$ cat src/rtl/binarize_stage_pkg.sv
// Shared constants and types for the binarize stage: luma coefficients,
// pipeline depth, adaptive-threshold accumulator widths, divider length
// and the controller state encoding.
package binarize_stage_pkg;

    // Luma weights; they sum to 256, so (weighted sum >> 8) stays in 0..255
    localparam logic [7:0] COEF_R = 8'd77;
    localparam logic [7:0] COEF_G = 8'd150;
    localparam logic [7:0] COEF_B = 8'd29;

    // Registers between video_in and video_out
    localparam int PIPE_DEPTH = 3;

    // Per-frame luma sum and pixel count
    localparam int SUM_W = 32;
    localparam int CNT_W = 22;

    // One quotient bit per clock
    localparam int DIV_CYCLES = 32;

    typedef enum logic [1:0] {
        IDLE = 2'd0,
        DIV  = 2'd1,
        LOAD = 2'd2
    } ctrl_state_t;

    // 8x8 unsigned product, widened so it can be summed without overflow
    function automatic logic [15:0] coef_mul(input logic [7:0] coef, input logic [7:0] chan);
        return {8'd0, coef} * {8'd0, chan};
    endfunction

endpackage

$ cat src/rtl/binarize_stage_seq_div.sv
// Restoring unsigned divider, 32-bit dividend by 22-bit divisor.
// The first quotient bit is resolved on the start edge itself, so the
// whole quotient is ready after DIV_CYCLES clocks and o_done pulses once.
// Only built when ADAPTIVE_THRESH_EN is defined.
`ifdef ADAPTIVE_THRESH_EN
module seq_div
    import binarize_stage_pkg::*;
(
    input  logic                 clk,
    input  logic                 rst_n,
    input  logic                 i_start,
    input  logic [SUM_W-1:0]     i_dividend,
    input  logic [CNT_W-1:0]     i_divisor,
    output logic                 o_busy,
    output logic                 o_done,
    output logic [SUM_W-1:0]     o_quotient
);

    // r_quo holds the not-yet-consumed dividend bits in its top and the
    // developed quotient bits in its bottom; after 32 shifts it is the quotient.
    logic [SUM_W-1:0] r_quo;
    logic [CNT_W-1:0] r_rem;
    logic [CNT_W-1:0] r_dvs;
    logic [4:0]       r_cnt;
    logic             r_busy;
    logic             r_done;

    logic [SUM_W-1:0] w_src_quo;
    logic [CNT_W-1:0] w_src_rem;
    logic [CNT_W-1:0] w_src_dvs;
    logic [CNT_W:0]   w_trial;
    logic             w_ge;
    logic [CNT_W-1:0] w_rem_next;

    // On the start edge the operands come straight from the inputs
    assign w_src_quo  = r_busy ? r_quo : i_dividend;
    assign w_src_rem  = r_busy ? r_rem : '0;
    assign w_src_dvs  = r_busy ? r_dvs : i_divisor;
    assign w_trial    = {w_src_rem, w_src_quo[SUM_W-1]};
    assign w_ge       = (w_trial >= {1'b0, w_src_dvs});
    // Remainder stays below the divisor, so the difference fits CNT_W bits
    assign w_rem_next = w_ge ? CNT_W'(w_trial - {1'b0, w_src_dvs}) : w_trial[CNT_W-1:0];

    // One shift-compare-subtract step per clock while busy
    always_ff @(posedge clk or negedge rst_n) begin
        if (!rst_n) begin
            r_quo  <= '0;
            r_rem  <= '0;
            r_dvs  <= '0;
            r_cnt  <= '0;
            r_busy <= 1'b0;
            r_done <= 1'b0;
        end else begin
            r_done <= 1'b0;
            if (i_start && !r_busy) begin
                r_quo  <= {w_src_quo[SUM_W-2:0], w_ge};
                r_rem  <= w_rem_next;
                r_dvs  <= i_divisor;
                r_cnt  <= 5'(DIV_CYCLES - 1);
                r_busy <= 1'b1;
            end else if (r_busy) begin
                r_quo <= {w_src_quo[SUM_W-2:0], w_ge};
                r_rem <= w_rem_next;
                r_cnt <= r_cnt - 5'd1;
                if (r_cnt == 5'd1) begin
                    r_busy <= 1'b0;
                    r_done <= 1'b1;
                end
            end
        end
    end

    assign o_busy     = r_busy;
    assign o_done     = r_done;
    assign o_quotient = r_quo;

endmodule
`endif

$ cat src/rtl/binarize_stage.sv
// Luma threshold binarizer: RGB -> Y -> black/white, 3-clock latency,
// syncs delayed to match. Optional macro ADAPTIVE_THRESH_EN replaces the
// static THRESHOLD with the mean luma of the previous frame.
module binarize_stage
    import binarize_stage_pkg::*;
#(
    parameter logic [7:0] THRESHOLD = 8'd128
) (
    input  logic        clk,
    input  logic        rst_n,
    input  logic        de_in,
    input  logic        hsync_in,
    input  logic        vsync_in,
    input  logic [23:0] video_in,
    output logic        de_out,
    output logic        hsync_out,
    output logic        vsync_out,
    output logic [23:0] video_out,
    output logic [7:0]  thr_out
);

    logic [PIPE_DEPTH-1:0] r_de_pipe;
    logic [PIPE_DEPTH-1:0] r_hs_pipe;
    logic [PIPE_DEPTH-1:0] r_vs_pipe;

    logic [15:0] r_prod_r;
    logic [15:0] r_prod_g;
    logic [15:0] r_prod_b;
    logic [7:0]  r_y;
    logic [23:0] r_video;
    logic [7:0]  w_y;
    logic [7:0]  w_thr;

    // Sync/enable delay lines, one tap per pixel pipeline stage
    always_ff @(posedge clk or negedge rst_n) begin
        if (!rst_n) begin
            r_de_pipe <= '0;
            r_hs_pipe <= '0;
            r_vs_pipe <= '0;
        end else begin
            r_de_pipe <= {r_de_pipe[PIPE_DEPTH-2:0], de_in};
            r_hs_pipe <= {r_hs_pipe[PIPE_DEPTH-2:0], hsync_in};
            r_vs_pipe <= {r_vs_pipe[PIPE_DEPTH-2:0], vsync_in};
        end
    end

    // Stage 1: weighted channel products
    always_ff @(posedge clk or negedge rst_n) begin
        if (!rst_n) begin
            r_prod_r <= '0;
            r_prod_g <= '0;
            r_prod_b <= '0;
        end else begin
            r_prod_r <= coef_mul(COEF_R, video_in[23:16]);
            r_prod_g <= coef_mul(COEF_G, video_in[15:8]);
            r_prod_b <= coef_mul(COEF_B, video_in[7:0]);
        end
    end

    // Max sum is 256*255, so the 16-bit sum never wraps
    assign w_y = 8'((r_prod_r + r_prod_g + r_prod_b) >> 8);

    // Stage 2: luma
    always_ff @(posedge clk or negedge rst_n) begin
        if (!rst_n) begin
            r_y <= '0;
        end else begin
            r_y <= w_y;
        end
    end

    // Stage 3: compare against the threshold in force this clock; blank when de is low
    always_ff @(posedge clk or negedge rst_n) begin
        if (!rst_n) begin
            r_video <= '0;
        end else begin
            r_video <= (r_de_pipe[1] && (r_y >= w_thr)) ? 24'hFFFFFF : 24'h000000;
        end
    end

`ifdef ADAPTIVE_THRESH_EN
    logic              r_vs_in_d;
    logic [SUM_W-1:0]  r_acc_sum;
    logic [CNT_W-1:0]  r_acc_cnt;
    ctrl_state_t       r_state;
    logic [7:0]        r_thr;

    logic              w_vs_rise;
    logic              w_capture;
    logic              w_div_start;
    logic              w_div_busy;
    logic              w_div_done;
    logic [SUM_W-1:0]  w_quot;

    // A vsync edge seen mid-division is ignored: no capture, no clear
    assign w_vs_rise   = vsync_in & ~r_vs_in_d;
    assign w_capture   = w_vs_rise && (r_state == IDLE);
    assign w_div_start = w_capture && (r_acc_cnt != '0);

    // Per-frame luma sum/count from the stage-2 luma; capture restarts the frame
    always_ff @(posedge clk or negedge rst_n) begin
        if (!rst_n) begin
            r_vs_in_d <= 1'b0;
            r_acc_sum <= '0;
            r_acc_cnt <= '0;
        end else begin
            r_vs_in_d <= vsync_in;
            if (w_capture) begin
                r_acc_sum <= r_de_pipe[1] ? SUM_W'(r_y) : '0;
                r_acc_cnt <= r_de_pipe[1] ? CNT_W'(1) : '0;
            end else if (r_de_pipe[1]) begin
                r_acc_sum <= r_acc_sum + SUM_W'(r_y);
                r_acc_cnt <= r_acc_cnt + CNT_W'(1);
            end
        end
    end

    // Divider samples the accumulators on the capture edge, before they clear
    seq_div u_div (
        .clk        (clk),
        .rst_n      (rst_n),
        .i_start    (w_div_start),
        .i_dividend (r_acc_sum),
        .i_divisor  (r_acc_cnt),
        .o_busy     (w_div_busy),
        .o_done     (w_div_done),
        .o_quotient (w_quot)
    );

    // Controller: IDLE -> DIV (32 clk) -> LOAD -> IDLE; empty frames keep thr
    always_ff @(posedge clk or negedge rst_n) begin
        if (!rst_n) begin
            r_state <= IDLE;
            r_thr   <= THRESHOLD;
        end else begin
            case (r_state)
                IDLE: begin
                    if (w_div_start) begin
                        r_state <= DIV;
                    end
                end
                DIV: begin
                    if (w_div_done) begin
                        r_state <= LOAD;
                    end else if (!w_div_busy) begin
                        r_state <= IDLE;
                    end
                end
                LOAD: begin
                    // A mean of 8-bit values cannot exceed 255; clamp defensively
                    r_thr   <= (|w_quot[SUM_W-1:8]) ? 8'hFF : w_quot[7:0];
                    r_state <= IDLE;
                end
                default: r_state <= IDLE;
            endcase
        end
    end

    assign w_thr = r_thr;
`else
    assign w_thr = THRESHOLD;
`endif

    assign de_out    = r_de_pipe[PIPE_DEPTH-1];
    assign hsync_out = r_hs_pipe[PIPE_DEPTH-1];
    assign vsync_out = r_vs_pipe[PIPE_DEPTH-1];
    assign video_out = r_video;
    assign thr_out   = w_thr;

endmodule
$ cat config.mk
export PLATFORM = asap7
export DESIGN_NAME = binarize_stage
export DESIGN_NICKNAME = d
export VERILOG_FILES = /design/src/rtl/binarize_stage_pkg.sv /design/src/rtl/binarize_stage_seq_div.sv /design/src/rtl/binarize_stage.sv
export SDC_FILE = /design/constraint.sdc
export NUM_CORES = 1
export LEC_CHECK = 0
export BUFFER_PORTS_ARGS = -buffer_cell BUFx2_ASAP7_75t_R
export CAP_MARGIN = 30
export CORE_UTILIZATION = 60
export CORNER = WC
export DETAILED_ROUTE_END_ITERATION = 16
export GPL_TIMING_DRIVEN = 0
export PLACE_DENSITY_LB_ADDON = 0.08
export SLEW_MARGIN = 25
export SYNTH_ARGS = -nofsm -noshare
export SYNTH_HDL_FRONTEND = slang
export SYNTH_SLANG_ARGS = --single-unit
export TNS_END_PERCENT = 50
$ cat constraint.sdc
# times in ps, capacitances in fF
create_clock -name clk -period 900 [get_ports clk]
set_clock_uncertainty 20 [all_clocks]
set_input_delay 90 -clock clk [delete_from_list [all_inputs] [get_ports clk]]
set_output_delay 90 -clock clk [all_outputs]
set_load 1 [all_outputs]
### After elaboration in Yosys (flattened, before gate mapping)

Index checks and enable logic that the tools add are counted.

* logic and storage cells: 16
* output and inout port bits: 35
* register bits: 84
* bits of input ports: 29

* $lt $le $gt $ge: 1
* add/sub/neg operators: 2
* reductions and logical operators: 1
* multiply operators: 3
* multiplexer cells: 1

Operators by type and width (number)
* $mul 7x8->15 const A: 2
* $mux 24: 1
* $add 15x16->16: 1
* $add 16x13->16: 1
* $mul 5x8->13 const A: 1
* $ge 8x8->1 const B: 1
* $logic_and 1x1->1: 1

### Logic depth before layout (Yosys ltp)

Gate-level depths: netlist (run 1).

* depth after elaboration: 3
* depth in mapped cells: 16

### Worst setup path after synthesis (run 1)

OpenSTA, ideal clock, no wires.

* kind: in2reg
* start: input video_in[11]
* end: register r_prod_g[14]
* setup time: 34.2 ps
* setup slack: 75.1 ps
* arrival time: 770.7 ps
* cell stages on the path: 13
* cell sequence: BUFx2 > INVx1 > FAx1 > AND3x1 > INVx1 > FAx1 > INVx1 > XNOR2x2 > AND4x1 > OA21x2 > OA211x2 > OR3x1 > XOR2x2

* cells in the longest elaborated chain, start to end: 1

RTL lines
* start: declaration: line binarize_stage.sv:14 `input logic [23:0] video_in,`
* $mul 7x8->15: line binarize_stage_pkg.sv:29 `return {8'd0, coef} * {8'd0, chan};`
* end signal: assignment: line binarize_stage.sv:55 `r_prod_g <= coef_mul(COEF_G, video_in[15:8]);`
* end: declaration: line binarize_stage.sv:27 `logic [15:0] r_prod_g;`

Every way passes these cells.

### Worst setup path after layout (run 1)

* start: input video_in[16]
* end: register r_prod_r[13]

* cells in the longest elaborated chain, start to end: 1

RTL lines
* $mul 7x8->15: line binarize_stage_pkg.sv:29
* end signal: assignment: line binarize_stage.sv:54 `r_prod_r <= coef_mul(COEF_R, video_in[23:16]);`
* end: declaration: line binarize_stage.sv:26 `logic [15:0] r_prod_r;`

Every way passes these cells.

==> flow_summary.ini, run 1 <==
[power]
p_per_area_nw_per_um2 = 3640
peakVddDrop_mv = 1.68
p_leak_nw = 857

[worst_setup_path]
path_cells = BUFx2 -> BUFx2 -> BUFx2 -> INVx1 -> FAx1 -> AND3x1 -> INVx1 -> FAx1 -> OA211x2 -> AOI21x1 -> AO21x1 -> AND3x2 -> XNOR2x1
cp_max_fo = 10
max_stage_delay_ps = 176
cp_slowest_cell = FAx1
required_ps = 932
crit_type = in2reg
critPathLaunchType = input port
end_kind = flop
cpMostUsedCell = BUFx2
ff2ff_path_depth = 10
critPathArrivalTime_ps = 883

[sta]
hold_ws_ps = 4.88
finalCriticalPeriod_ps = 850
worstMarginPinSlew_ps = 215
drv_slew = 0
max_freq_mhz = 1180
setup_violations = 0
hold_viol = 0
fin_crit_sh_pct = 94.5
fin_ws_ps = 49.8
rsz0062_at_grt = false
slew_headroom_pct = 32.7

[cts]
clock_sinks = 54
clkTransAtPathRegs_ps = 43
post_cts.repair.setup_buffers = 0
htreeDepth = 2
clock_latency_ps = 85
clockRootBuffer = BUFx4
numCtsBuffers = 5
cts_buffer_depth = 2
cts_tree = built
cts_resized = 0

[die]
die_area_sq_um = 185
start_util_pct = 61.5
die_y_um = 13.6
row_count = 42
die-width_um = 13.6
coreArea_sq_um = 131
io_pins = 64

[global_routing]
grt_max_degree = 25
grt-ovfl-total = 0
grt_usage_pct = 9.03
first_global_vias = 5217
grt_pass1_wl_um = 2240

[final_layout]
antenna-diode-count = 0
final_cell_mix = INVx1, BUFx2, XNOR2x2, TIEHIx1, DFFASRHQNx1
drive_gt1_share_pct = 41.6
fin_area_sq_um = 92.0
multi_input_area_sq_um = 50.7
final_util_pct = 70.2
areaGrowthSynthToFinish_pct = 14.1
fin_nets = 826
final_common_cell = INVx1
seqCellArea_sq_um = 20.5
fillers = 698

[routing]
m4WireLength_um = 99
vias = 5291
drc = 0
finalWirelength_um = 1300
antenna_left = 0
vias_per_cell = 6.28
dr.pass1.iters = 3
routedWlPerCell_um = 1.54
first_iter_violations = 102
wl_m3_um = 710
wl_m2_um = 461

[placed_design]
dp_hpwl_um = 1120
gp_congestion = 0.537
dp_slack_ps = -25.3
io_buffers = 51
placed_area_sq_um = 90.1

[yosys]
synth-warning-count = 1
yosysTopAreaCellShare_pct = 25.4
synth.largest_area_cell = DFFASRHQNx1
ys_types = 42
synth.area.top_cells = DFFASRHQNx1, XNOR2x2, FAx1, INVx1, XOR2x2
ys_ff_latch = 54
synth-seq-area-share_pct = 25.4
netlist_instances = 626
syn-cell-area_sq_um = 80.6
syn_area_per_cell_sq_um = 0.129

[outcome]
outcome = finished, final reports clean

[min_path]
hold_class = in2reg
min_path_cells = 2

[job]
max_cap_violations = 0
-- area by class of cell --
type / instances / area share [%]
sequential: 54 / 22.3
clock inverter: 2 / 0.428
inverter: 116 / 5.56
buffer: 54 / 4.63
tie: 62 / 2.95
clock buffer: 6 / 0.745
timing repair buffer: 65 / 5.66
tap: 84 / 2.66
multi-input combinational: 400 / 55.1
-- Yosys cell counts --
cell type    count
XOR2x2          28
NOR3x1           1
BUFx2           46
OA22x2           2
TIELOx1          1
AOI211x1         1
AND2x2          27
BUFx3            3
XNOR2x2         55
XNOR2x1          6
AO31x2           4
AND3x1          20
INVx1          113
OA31x2           3
TIEHIx1          1
AO221x1          5
NAND2x1         24
AND5x1           1
BUFx4f           3
OAI22x1          3
AND3x2           2
AO22x1           5
INVx2            3
DFFASRHQNx1     54
OR3x1           23
OR5x1            1
OA21x2          20
MAJx2           18
OR2x2            9
AND2x4           2
NAND3x1          2
NOR2x1          17
OR4x1            9
BUFx6f           2
FAx1            39
AO21x1          32
AO32x1           4
AND4x1           9
OA211x2         15
AOI21x1          4
AO33x2           1
OAI21x1          8
-- routing by layer --
| metal | track usage [%] | share of wire, % | up-vias |
|---|---|---|---|
| M2 | 19.6 | 35 | 2942 |
| M5 | 1.93 | 2.2 | 0 |
| M1 | - | - | 2088 |
| M4 | 1.36 | 7.6 | 27 |
| M3 | 20.6 | 55 | 234 |
| M7 | 0 | 0 | - |
| M6 | 0 | 0 | 0 |
-- worst max-delay path: cells and delay by family --
kind	cells	cell delay, ps
buffers and inverters	5	161
adders and majority gates	2	321
and+or+nand+nor	2	103
AOI/OAI and AO/OA	3	170
xor gates and xnor gates	1	35
-- kinds of logic after synthesis --
kind of cell	share of synthesized area, %
buf+inv	11.6
simple gates	16.8
compound gates	15.5
xor+xnor	17.8
fa+ha+maj	12.8
flops	25.4
other cells	0.108
-- report_power, final --
part	switching (mW)	internal, mW	total (mW)
combinational	0.105	0.122	0.227
clock	0.0172	0.0119	0.0291
sequential	0.00607	0.0727	0.0789
total	0.128	0.206	0.335
-- what timing repair did --
item                       in CTS  in global routing
setup endpoints to repair       0                  0
hold endpoints to repair       32                  1
hold buffers                   10                  1
-- worst paths after layout --
kind                                          end  slack (ps)              startpoint
hold / removal             r_hs_pipe[0]$_DFF_PN0_           5                hsync_in
setup reg to reg                 r_y[7]$_DFF_PN0_         277  r_prod_g[10]$_DFF_PN0_
hold reg to reg            r_vs_pipe[1]$_DFF_PN0_          47  r_vs_pipe[0]$_DFF_PN0_
max in group asynchronous  r_de_pipe[0]$_DFF_PN0_         725                   rst_n
min in group asynchronous   r_prod_b[1]$_DFF_PN0_          16                   rst_n
setup / recovery           r_prod_r[13]$_DFF_PN0_          50            video_in[16]
-- registers in the layout, indices dropped and copies added, names as in the netlist --
signal	count
r_de_pipe	3
r_y	1
r_vs_pipe	3
r_prod_r	15
video_out	1
r_prod_g	15
r_prod_b	13
r_hs_pipe	3
-- through the flow --
| stage | setup TNS [ps] | instances | power [mW] |
|---|---|---|---|
| floorplan | 0 | 686 | 0.279 |
| global placement | -22.7 | 821 | 0.303 |
| detailed placement | -48.1 | 824 | 0.307 |
| CTS | 0 | 842 | 0.337 |
| global route | 0 | 843 | 0.350 |
| finish | 0 | 843 | 0.335 |
Power figures use the tool's default switching activity.
==> inputs of run 2 (changes only) <==
CORE_UTILIZATION = 55   (was 60)
TNS_END_PERCENT = 1   (was 50)
==> flow_summary.ini, run 2 (synthesized netlist as in run 1, its figures left out) <==
[outcome]
outcome = finished, final reports clean

[global_routing]
grt-ovfl-total = 0
grt_max_degree = 25
grt_pass1_wl_um = 2280
grt_usage_pct = 8.53
first_global_vias = 5264

[die]
die_area_sq_um = 199
io_pins = 64
start_util_pct = 56.4
die-width_um = 14.1
coreArea_sq_um = 143
die_y_um = 14.1
row_count = 44

[cts]
clockRootBuffer = BUFx4
numCtsBuffers = 5
cts_tree = built
cts_resized = 0
htreeDepth = 2
clock_sinks = 54
clkTransAtPathRegs_ps = 46
clock_latency_ps = 86
cts_buffer_depth = 2

[final_layout]
drive_gt1_share_pct = 41.7
final_cell_mix = INVx1, BUFx2, XNOR2x2, TIEHIx1, DFFASRHQNx1
fin_nets = 827
fin_cells = 848
antenna-diode-count = 0
top_regs = r_prod_g (15), r_prod_r (15), r_prod_b (13)
final_util_pct = 64.2
areaGrowthSynthToFinish_pct = 14.0
final_common_cell = INVx1

[placed_design]
io_buffers = 51
dp_cells = 827
dp_slack_ps = -36.3
dp_hpwl_um = 1130
gp_congestion = 0.562

[routing]
vias = 5386
first_iter_violations = 146
vias_per_cell = 6.35
finalWirelength_um = 1350
m4WireLength_um = 82
routedWlPerCell_um = 1.59
drc = 0
antenna_left = 0
wl_m3_um = 732
dr.pass1.iters = 4
wl_m2_um = 492

[sta]
slew_headroom_pct = 33.2
fin_crit_sh_pct = 93.6
hold_viol = 0
hold_ws_ps = 5.18
drv_slew = 0
setup_violations = 0
rsz0062_at_grt = false
worstMarginPinSlew_ps = 214
finalCriticalPeriod_ps = 843
max_freq_mhz = 1190
fin_ws_ps = 57.2

[min_path]
hold_class = in2reg
min_path_cells = 2

[worst_setup_path]
ff2ff_path_depth = 10
critPathLaunchType = input port
crit_cells = 13
critPathArrivalTime_ps = 878
cpLargestDelayFamily = adder cells
end_kind = flop
required_ps = 935
max_stage_delay_ps = 175
crit_type = in2reg
path_cells = BUFx2 -> BUFx2 -> BUFx2 -> INVx1 -> FAx1 -> AND3x1 -> INVx1 -> FAx1 -> OA211x2 -> AOI21x1 -> AO21x1 -> AND3x2 -> XNOR2x1
cp_max_fo = 10
cp_slowest_cell = FAx1
crit_end = r_prod_r[13]$_DFF_PN0_
r2r-start = r_prod_g[10]$_DFF_PN0_
reg2reg_slack_ps = 274
worstSetupStartpoint = video_in[16]
critPathBufInv = 5
cpMostUsedCell = BUFx2
reg2reg_to = r_y[7]$_DFF_PN0_

[job]
max_cap_violations = 0

[power]
p_per_area_nw_per_um2 = 3660
peakVddDrop_mv = 1.30
p_leak_nw = 856
[run 2: cell count changes in the layout (fill, tap and decap cells not counted), sizes merged]
cell / change
INV: +2
CKINVDC: -1
[run 2: worst min path at each step]
stage	from	to	slack, ps
after global routing	video_in[0]	r_prod_b[0]$_DFF_PN0_	0.7
after floorplan	rst_n	r_de_pipe[0]$_DFF_PN0_	42
final	video_in[1]	r_prod_b[1]$_DFF_PN0_	5
after CTS	hsync_in	r_hs_pipe[0]$_DFF_PN0_	0.3
after detailed placement	r_vs_pipe[0]$_DFF_PN0_	r_vs_pipe[1]$_DFF_PN0_	48
after global placement	r_vs_pipe[1]$_DFF_PN0_	r_vs_pipe[2]$_DFF_PN0_	48
[run 2: per-layer routing]
layer  global-route usage [%]  vias to the layer above  share of wire (%)
M7                          0                        -                  0
M6                          0                        0                  0
M5                       1.96                        0                3.3
M4                       1.34                       59                6.1
M3                       19.2                      252                 54
M2                       18.6                     2984                 36
M1                          -                     2091                  -
[run 2: report_power, final]
part | internal, mW | switching (mW)
Sequential | 0.0727 | 0.00607
Clock | 0.0100 | 0.0188
Combinational | 0.122 | 0.106
Total | 0.204 | 0.131
[run 2: layout make-up]
type	instances	area, sq um
clock buffer	5	0.510
clock inverter	3	0.350
sequential	54	20.5
inverter	116	5.12
buffer	54	4.26
timing repair buffer	66	5.21
tap	88	2.57
tie	62	2.71
multi-input combinational	400	50.7
fill	811	51.2
[run 2: repair_timing]
item | in CTS | in global routing
setup buffers | 0 | 0
hold buffers | 10 | 3
hold endpoints to repair | 16 | 3
[run 2: worst reg2reg max path: cells and delay by family, from the launching register on]
family	cells	stage delay, ps
XOR/XNOR	2	123
adder cells (fa/ha/maj)	1	98
AND/OR/NAND/NOR	5	185
flip-flops	1	95
buffers and inverters	1	28
AO/OA/AOI/OAI	1	52
[run 2: metrics by stage]
step	cell area [sq um]	setup TNS (ps)	power, mW
6_report	91.9	0	0.336
5_1_grt	91.9	0	0.351
4_1_cts	91.7	0	0.337
3_5_place_dp	90.1	-62.3	0.308
3_3_place_gp	89.6	-25.4	0.304
2_1_floorplan	83.3	0	0.279
==> inputs of run 3 (changes only) <==
--- a/config.mk
+++ b/config.mk
@@ -6,4 +6,5 @@
 export NUM_CORES = 1
 export LEC_CHECK = 0
+export ABC_AREA = 1
 export BUFFER_PORTS_ARGS = -buffer_cell BUFx2_ASAP7_75t_R
 export CAP_MARGIN = 30
@@ -13,4 +14,5 @@
 export GPL_TIMING_DRIVEN = 0
 export PLACE_DENSITY_LB_ADDON = 0.08
+export REMOVE_ABC_BUFFERS = 1
 export SLEW_MARGIN = 25
 export SYNTH_ARGS = -nofsm -noshare
==> constraint.sdc (replaced) <==
# times in ps, capacitances in fF
create_clock -name clk -period 900 [get_ports clk]
set_clock_uncertainty 20 [all_clocks]
set_input_delay 135 -clock clk [delete_from_list [all_inputs] [get_ports clk]]
set_output_delay 135 -clock clk [all_outputs]
set_load 1 [all_outputs]
==> flow_summary.ini, run 3 <==
[die]
die_area_sq_um = 205
row_count = 45
io_pins = 64
start_util_pct = 56.1
die_y_um = 14.3
die-width_um = 14.3
coreArea_sq_um = 149

[sta]
hold_viol = 0
fin_crit_sh_pct = 90.9
worstMarginPinSlew_ps = 204
rsz0062_at_grt = false
hold_ws_ps = 20.9
finalCriticalPeriod_ps = 818
setup_violations = 0
max_freq_mhz = 1220
slew_headroom_pct = 36.4
drv_slew = 0

[routing]
dr.pass1.iters = 3
drc = 0
first_iter_violations = 69
vias_per_cell = 5.76
vias = 4859
antenna_left = 0
finalWirelength_um = 1170
routedWlPerCell_um = 1.38

[final_layout]
drive_gt1_share_pct = 29.3
areaGrowthSynthToFinish_pct = 7.78
fin_nets = 820
final_cell_mix = INVx1, TIEHIx1, BUFx2, DFFASRHQNx1, XOR2x2
final_common_cell = INVx1
antenna-diode-count = 0
fin_cells = 843
final_util_pct = 60.5
fillers = 878
top_regs = r_prod_g (15), r_prod_r (15), r_prod_b (13)

[cts]
cts_buffer_depth = 2
cts_tree = built
htreeDepth = 2
cts_resized = 0
numCtsBuffers = 5
clock_sinks = 54
hold_buffers = 0
post_cts.repair.setup_buffers = 0
clkTransAtPathRegs_ps = 45
clockRootBuffer = BUFx4
clock_latency_ps = 86

[power]
p_per_area_nw_per_um2 = 3770
p_clk_share_pct = 8.1
peakVddDrop_mv = 1.42
sw_frac_of_total_pct = 43.8
power.switching_uw = 149
pwr-share-seq_pct = 23.1
power_uw = 339
p_leak_nw = 782
p_comb_share_pct = 68.8
intPower_uw = 190

[yosys]
syn_area_per_cell_sq_um = 0.124
dominantRegCellSynth = DFFASRHQNx1
yosys.area_share.simple_pct = 22.5
synth-warning-count = 1
netlist_top_cells_count = INVx1, DFFASRHQNx1, XOR2x2
synth.largest_area_cell = DFFASRHQNx1
async_reset_ff_share_pct = 100
synth-seq-area-share_pct = 24.5
synth_xor_area_share_pct = 14.4
ys_types = 43
synth_compound_area_share_pct = 14.6
synth.area.top_cells = DFFASRHQNx1, XOR2x2, FAx1, INVx1, NAND2x1
synth_fa_ha_area_share_pct = 10.0
ys_ff_latch = 54
syn-cell-area_sq_um = 83.6
synth_most_common_cell = INVx1
synth_comb_area_leader = simple AND/OR/NAND/NOR gates
yosysTopAreaCellShare_pct = 24.5
netlist_instances = 673

[global_routing]
first_global_vias = 4993
grt-ovfl-total = 0
grt_pass1_wl_um = 2070
grt_usage_pct = 7.37
grt_max_degree = 25

[worst_setup_path]
crit_type = in2reg
critPathArrivalTime_ps = 857
ff2ff_path_depth = 8
critPathLaunchType = input port
cp_max_fo = 5
end_kind = flop
required_ps = 939

[outcome]
outcome = finished, final reports clean

[min_path]
hold_class = in2async

[placed_design]
dp_cells = 835
gp_congestion = 0.582
io_buffers = 55
dp_hpwl_um = 1070

[job]
max_cap_violations = 0
run 3: cell types whose count changed in the layout (fill, tap and decap cells not counted), sizes merged, moves of 11 or more:
cell	change
INV	+44
BUF	-63
XNOR2	-46
OR3	-17
MAJ	-15
OA21	-11
OAI21	+25
NOR2	+39
XOR2	+31
OA211	-13
NAND2	+38
AOI21	+25
run 3: critical path, stage by stage:
cell	delay (ps)
BUFx2	37
INVx1	52
FAx1	108
XOR2x2	72
FAx1	161
FAx1	98
FAx1	60
INVx1	33
FAx1	34
XOR2x2	67
run 3: cells by family after synthesis:
family,after synthesis
adders and majority gates,42
DFF,54
buffers and inverters,206
other,2
AOI/OAI and AO/OA,109
xor gates and xnor gates,74
and+or+nand+nor,186
run 3: path summary, 6_finish.rpt:
path	from	end	slack [ps]
max	video_in[3]	r_prod_b[9]$_DFF_PN0_	82
min	rst_n	r_prod_g[14]$_DFF_PN0_	21
max reg2reg	r_prod_g[8]$_DFF_PN0_	r_y[7]$_DFF_PN0_	389
min reg2reg	r_vs_pipe[0]$_DFF_PN0_	r_vs_pipe[1]$_DFF_PN0_	47
max in group asynchronous	rst_n	r_prod_b[3]$_DFF_PN0_	708
min in group clk	de_in	r_de_pipe[0]$_DFF_PN0_	22
run 3: layout make-up:
type,count,area (sq um),area share (%)
Multi-Input combinational cell,411,51.4,57.0
Sequential cell,54,20.5,22.7
Inverter,161,7.41,8.22
Timing Repair Buffer,57,4.49,4.99
Tie cell,62,2.71,3.01
Tap cell,90,2.62,2.91
Clock buffer,5,0.510,0.567
Clock inverter,3,0.496,0.550
run 3: layer usage:
layer / share of wire [%] / routed length [um] / GRT usage (%) / vias to the layer above
M1: - / - / - / 1976
M2: 37 / 426 / 15.7 / 2684
M3: 54 / 632 / 16.2 / 153
M4: 5.2 / 61 / 1.26 / 46
M5: 4.0 / 47 / 2.43 / 0
M6: 0 / 0 / 0 / 0
M7: 0 / 0 / 0 / -
run 3: power groups by stage:
stage	Sequential, mW	Combinational (mW)	Clock [mW]
floorplan	0.0794	0.205	0
finish	0.0783	0.234	0.0275
global placement	0.0802	0.231	0
global route	0.0791	0.247	0.0295
detailed placement	0.0802	0.235	0
CTS	0.0785	0.236	0.0282
run 3: through the flow:
| step | TNS, ps | worst slack (ps) | cell area, sq um |
|---|---|---|---|
| final | 0 | 81.9 | 90.1 |
| after global placement | -5.35 | -5.35 | 88.6 |
| after global routing | 0 | 52.4 | 90.1 |
| after CTS | 0 | 84.2 | 90.1 |
| after floorplan | 0 | 99.7 | 82.0 |
| after detailed placement | -10.8 | -10.8 | 89.1 |
